**config.mk**
```make
export PLATFORM = ihp-sg13g2
export DESIGN_NAME = step_decoder
export DESIGN_NICKNAME = d
export VERILOG_FILES = /design/src/rtl/decoder_pkg.sv /design/src/rtl/onehot_decoder.sv /design/src/rtl/step_decoder.sv
export SDC_FILE = /design/constraint.sdc
export NUM_CORES = 1
export LEC_CHECK = 0
export ABC_AREA = 1
export ABC_CLOCK_PERIOD_IN_PS = 1500
export BUFFER_PORTS_ARGS = -buffer_cell sg13g2_buf_1
export CAP_MARGIN = 10
export CORE_AREA = 30 30 93 96
export DETAILED_ROUTE_END_ITERATION = 10
export DIE_AREA = 0 0 123 126
export PLACE_DENSITY = 0.66
export SKIP_LAST_GASP = 1
export SYNTH_ARGS = -nofsm -noshare
export SYNTH_HDL_FRONTEND = slang
export SYNTH_HIERARCHICAL = 1
export SYNTH_SLANG_ARGS = --single-unit
```
**constraint.sdc**
```tcl
create_clock -name clk -period 1.5 [get_ports clk]
set_input_delay 0.075 -clock clk [delete_from_list [all_inputs] [get_ports clk]]
set_output_delay 0.075 -clock clk [all_outputs]
set_load 0.01 [all_outputs]
```
**src/rtl/decoder_pkg.sv**
```systemverilog
// Shared definitions for the step decoder: mode encoding and a generic
// one-hot helper used by the combinational decode stage.
package decoder_pkg;

    localparam logic MODE_DIRECT = 1'b0;
    localparam logic MODE_SEQ    = 1'b1;

    localparam int MAX_IDX_W = 8;
    localparam int MAX_OUT   = 1 << MAX_IDX_W;

    // Indices at or beyond width yield all-zero rather than aliasing.
    function automatic logic [MAX_OUT-1:0] onehot(input logic [MAX_IDX_W-1:0] idx,
                                                  input int unsigned width);
        logic [MAX_OUT-1:0] r;
        r = '0;
        if (32'(idx) < width) begin
            r[idx] = 1'b1;
        end
        return r;
    endfunction

endpackage

```
**src/rtl/onehot_decoder.sv**
```systemverilog
// Purely combinational index -> one-hot decode with 2**SEL_W outputs.
module onehot_decoder
    import decoder_pkg::*;
#(
    parameter int SEL_W = 3
) (
    input  logic [SEL_W-1:0]      idx,
    output logic [(2**SEL_W)-1:0] onehot_out
);

    localparam int N_OUT = 2 ** SEL_W;

    assign onehot_out = N_OUT'(onehot(MAX_IDX_W'(idx), N_OUT));

endmodule

```
**src/rtl/step_decoder.sv**
```systemverilog
// Registered one-hot decoder with direct select decode and a wrapping
// step-sequence mode for control-path timing signals.
module step_decoder
    import decoder_pkg::*;
#(
    parameter int SEL_W = 3,
    parameter int LAST  = 2**SEL_W - 1
) (
    input  logic                  clk,
    input  logic                  rst,
    input  logic                  en,
    input  logic                  mode,
    input  logic [SEL_W-1:0]      sel,
    input  logic                  clear,
    input  logic                  hold,
    output logic [(2**SEL_W)-1:0] out,
    output logic [SEL_W-1:0]      step,
    output logic                  valid,
    output logic                  wrap
);

    localparam int N_OUT = 2 ** SEL_W;

    if (LAST < 0 || LAST >= N_OUT) begin : g_last_check
        $fatal(1, "step_decoder: LAST out of range 0..N_OUT-1");
    end

    localparam logic [SEL_W-1:0] LAST_IDX = SEL_W'(LAST);

    typedef enum logic [1:0] {
        OUT_ZERO,
        OUT_KEEP,
        OUT_LOAD
    } out_op_t;

    logic [SEL_W-1:0] step_q, step_d;
    logic [N_OUT-1:0] out_q, out_d;
    logic             valid_q, valid_d;
    logic             wrap_q, wrap_d;
    out_op_t          out_op;
    logic [N_OUT-1:0] dec_out;

    always_comb begin
        step_d  = step_q;
        valid_d = valid_q;
        wrap_d  = 1'b0;
        out_op  = OUT_KEEP;
        if (!en) begin
            valid_d = 1'b0;
            out_op  = OUT_ZERO;
        end else if (clear) begin
            step_d  = '0;
            valid_d = 1'b1;
            out_op  = OUT_LOAD;
        end else if (mode == MODE_DIRECT) begin
            step_d  = sel;
            valid_d = 1'b1;
            out_op  = OUT_LOAD;
        end else if (!hold) begin
            // Out-of-range steps (from a direct load) restart silently at 0.
            if (step_q == LAST_IDX) begin
                step_d = '0;
                wrap_d = 1'b1;
            end else if (step_q > LAST_IDX) begin
                step_d = '0;
            end else begin
                step_d = step_q + 1'b1;
            end
            valid_d = 1'b1;
            out_op  = OUT_LOAD;
        end
    end

    onehot_decoder #(.SEL_W(SEL_W)) u_dec (
        .idx        (step_d),
        .onehot_out (dec_out)
    );

    always_comb begin
        out_d = out_q;
        case (out_op)
            OUT_ZERO: out_d = '0;
            OUT_LOAD: out_d = dec_out;
            default:  out_d = out_q;
        endcase
    end

    always_ff @(posedge clk or posedge rst) begin
        if (rst) begin
            step_q  <= '0;
            out_q   <= '0;
            valid_q <= 1'b0;
            wrap_q  <= 1'b0;
        end else begin
            step_q  <= step_d;
            out_q   <= out_d;
            valid_q <= valid_d;
            wrap_q  <= wrap_d;
        end
    end

    assign out   = out_q;
    assign step  = step_q;
    assign valid = valid_q;
    assign wrap  = wrap_q;

endmodule

```
==> flow_summary.ini <==
[grt]
grt_max_degree = 9
use_metal3 = 0.0272
antenna_found_initial = 0
overflow = 0
metal2_usage = 0.0648
grt_pass1_vias = 597
track_usage = 0.0218
gr-usage-metal4 = 0
grt_pass1_wl_mm = 3.81
busiest_layer = Metal2

[floorplanning]
fp.dieH_um = 126
rows = 17
die_w_um = 123
taps = 0
core-area_um2 = 4010
initial_core_util = 0.312
io_pins = 22
dieArea_um2 = 15500

[power]
internal_power_uw = 567
p_sw_uw = 137
ir_drop_v = 0.00239
p_leak_uw = 0.162
powerDensity_nw_per_um2 = 481
seqPwrFrac = 0.704
comb_power_share = 0.137
swShare = 0.194
power.share.clock = 0.159

[finish]
multi_input_area_um2 = 494
nFillCells = 274
regArea_um2 = 637
nets = 124
antenna_cells = 0
area_growth_pct = 17.1
drive_above_1_share = 0.184
fin_util = 0.366

[critical_path]
reg2reg_depth = 8
endpoint = out[7]$_DFFE_PP0P_
critPathMaxFanout = 7
critPathLaunch = step[0]$_DFF_PP0_
critPathKind = register to register
r2r_slack_ns = 0.25
r2r_start = step[0]$_DFF_PP0_
end_kind = register
crit_arrival_ns = 1.29
worstPathRequired_ns = 1.54
rr_endpoint = out[7]$_DFFE_PP0P_
critPathLaunchType = register

[worst_hold_path]
hold_class = input port to register
worst_hold_path.num_cells = 2
hold_start = clear

[clock_network]
clockRootBuffer = buf_2
post-cts-setup-buffers = 0
clock_latency_ns = 0.17
cts_buffers = 3
cts_tree = built
cts_max_level = 1
post_cts_resized = 0
cts_hold_buf = 0
clk_pin_slew_ns = 0.08
clock_path_buffers = 2
cts_sinks = 13

[routing]
final_antenna_net_count = 0
wl_per_cell_um = 21.5
drcViolationCount = 0
dr.pass1.iters = 4
drt_iter0_markers = 25
vias = 592
via_per_inst = 5.19
finalWirelength_mm = 2.45

[sta]
setup_slack_ns = 0.254
min_period_ns = 1.25
hold_viol_final = 0
fin_crit_sh = 0.831
setup_tns_ns = 0
rsz0062_at_grt = false
slew_headroom = 0.870
slew_viol_final = 0
setup_viol = 0
drv_fanout = 0
finClkSkew_ns = 0.00844
tightest_slew_ns = 0.326
fmax_mhz = 802

[yosys]
syn_area_per_cell_um2 = 14.7
synth_nets = 94
synth-seq-area-share = 0.509
synth_area_um2 = 1250
yosysWarnings = 4
yosys.cell_types.count = 18
synthesis.instances = 85
ys_ff_latch = 13

[place]
portBuffers = 21
dp_hpwl_mm = 2.13
place_worst_setup_slack_ns = 0.272
gp_congestion = 0.485

[run]
drv_cap = 0

[run_status]
outcome = finished clean
cell usage in the layout (no fill, tap or decap):
| cell type | netlist | routed |
|---|---|---|
| buf_1 | 0 | 25 |
| nand2_1 | 18 | 18 |
| inv_1 | 13 | 14 |
| dfrbpq_1 | 13 | 13 |
| o21ai_1 | 10 | 10 |
| nand2_2 | 5 | 5 |
| a21oi_1 | 5 | 5 |
| inv_2 | 4 | 4 |
| buf_2 | 0 | 3 |
| nor3_2 | 3 | 3 |
| inv_4 | 2 | 2 |
| nand3_1 | 2 | 2 |
| nor2_1 | 2 | 2 |
| nor2b_2 | 2 | 2 |
| nor2_2 | 1 | 1 |
| nand2b_2 | 1 | 1 |
| a22oi_1 | 1 | 1 |
| nor2b_1 | 1 | 1 |
| nor4_1 | 1 | 1 |
| nor3_1 | 1 | 1 |
metrics by stage:
step	instance area, µm²	hold WS (ns)	total power (µW)	cells
global route	1470	0.0906	729	114
CTS	1470	0.0809	711	114
detailed placement	1430	0.274	606	110
floorplan	1250	0.136	568	85
finish	1470	0.0814	705	114
global placement	1430	0.274	604	110
critical path, stage by stage (launching register included):
cell      delay [ns]
dfrbpq_1        0.23
nand3_1         0.16
nand2_1         0.06
a21oi_1         0.07
a21oi_1         0.28
nand2_2         0.11
nor2_1          0.07
inv_1           0.04
o21ai_1         0.08
sequential cells by signal, indices dropped and copies added (netlist names):
name,flops
out,8
step,3
valid,1
wrap,1
worst min-delay path by stage:
stage / to
finish: wrap$_DFF_PP0_
CTS: wrap$_DFF_PP0_
detailed placement: wrap$_DFF_PP0_
global route: wrap$_DFF_PP0_
floorplan: wrap$_DFF_PP0_
global placement: wrap$_DFF_PP0_
power by group through the flow:
stage,Combinational [µW],Sequential (µW),Clock (µW)
global route,110,497,122
floorplan,58.1,510,0
detailed placement,99.1,507,0
finish,96.3,496,112
global placement,97.8,506,0
CTS,99.5,496,116
synth_stat cells, drive strengths merged:
master / number / area, µm²
nor4: 1 / 10.9
nor2: 3 / 25.4
o21ai: 10 / 90.7
inv: 19 / 122
nand2b: 1 / 14.5
a21oi: 5 / 45.4
a22oi: 1 / 10.8
nor3: 4 / 58.1
nor2b: 3 / 34.5
nand2: 23 / 185
dfrbpq: 13 / 637
nand3: 2 / 18.1
per-layer routing:
metal / part of all wire / routed length [µm] / vias to the layer above
Metal1: - / - / 332
Metal4: 0.013 / 32 / 0
Metal5: 0 / 0 / -
Metal3: 0.35 / 861 / 13
Metal2: 0.63 / 1550 / 247
final cells by class:
cell class                 instances  share of cell area
clock buffer                       3              0.0186
multi-input combinational         53               0.337
clock inverter                     1             0.00371
inverter                          19              0.0829
timing repair buffer              25               0.124
sequential                        13               0.434
kinds of logic (layout without fill, tap and decap cells):
logic type,count (synthesis),in the layout,share of synthesized area
buffers and inverters,19,48,0.0971
DFF,13,13,0.509
and+or+nand+nor,37,37,0.277
AOI/OAI and AO/OA,16,16,0.117
(Power assumes the default switching activity.)
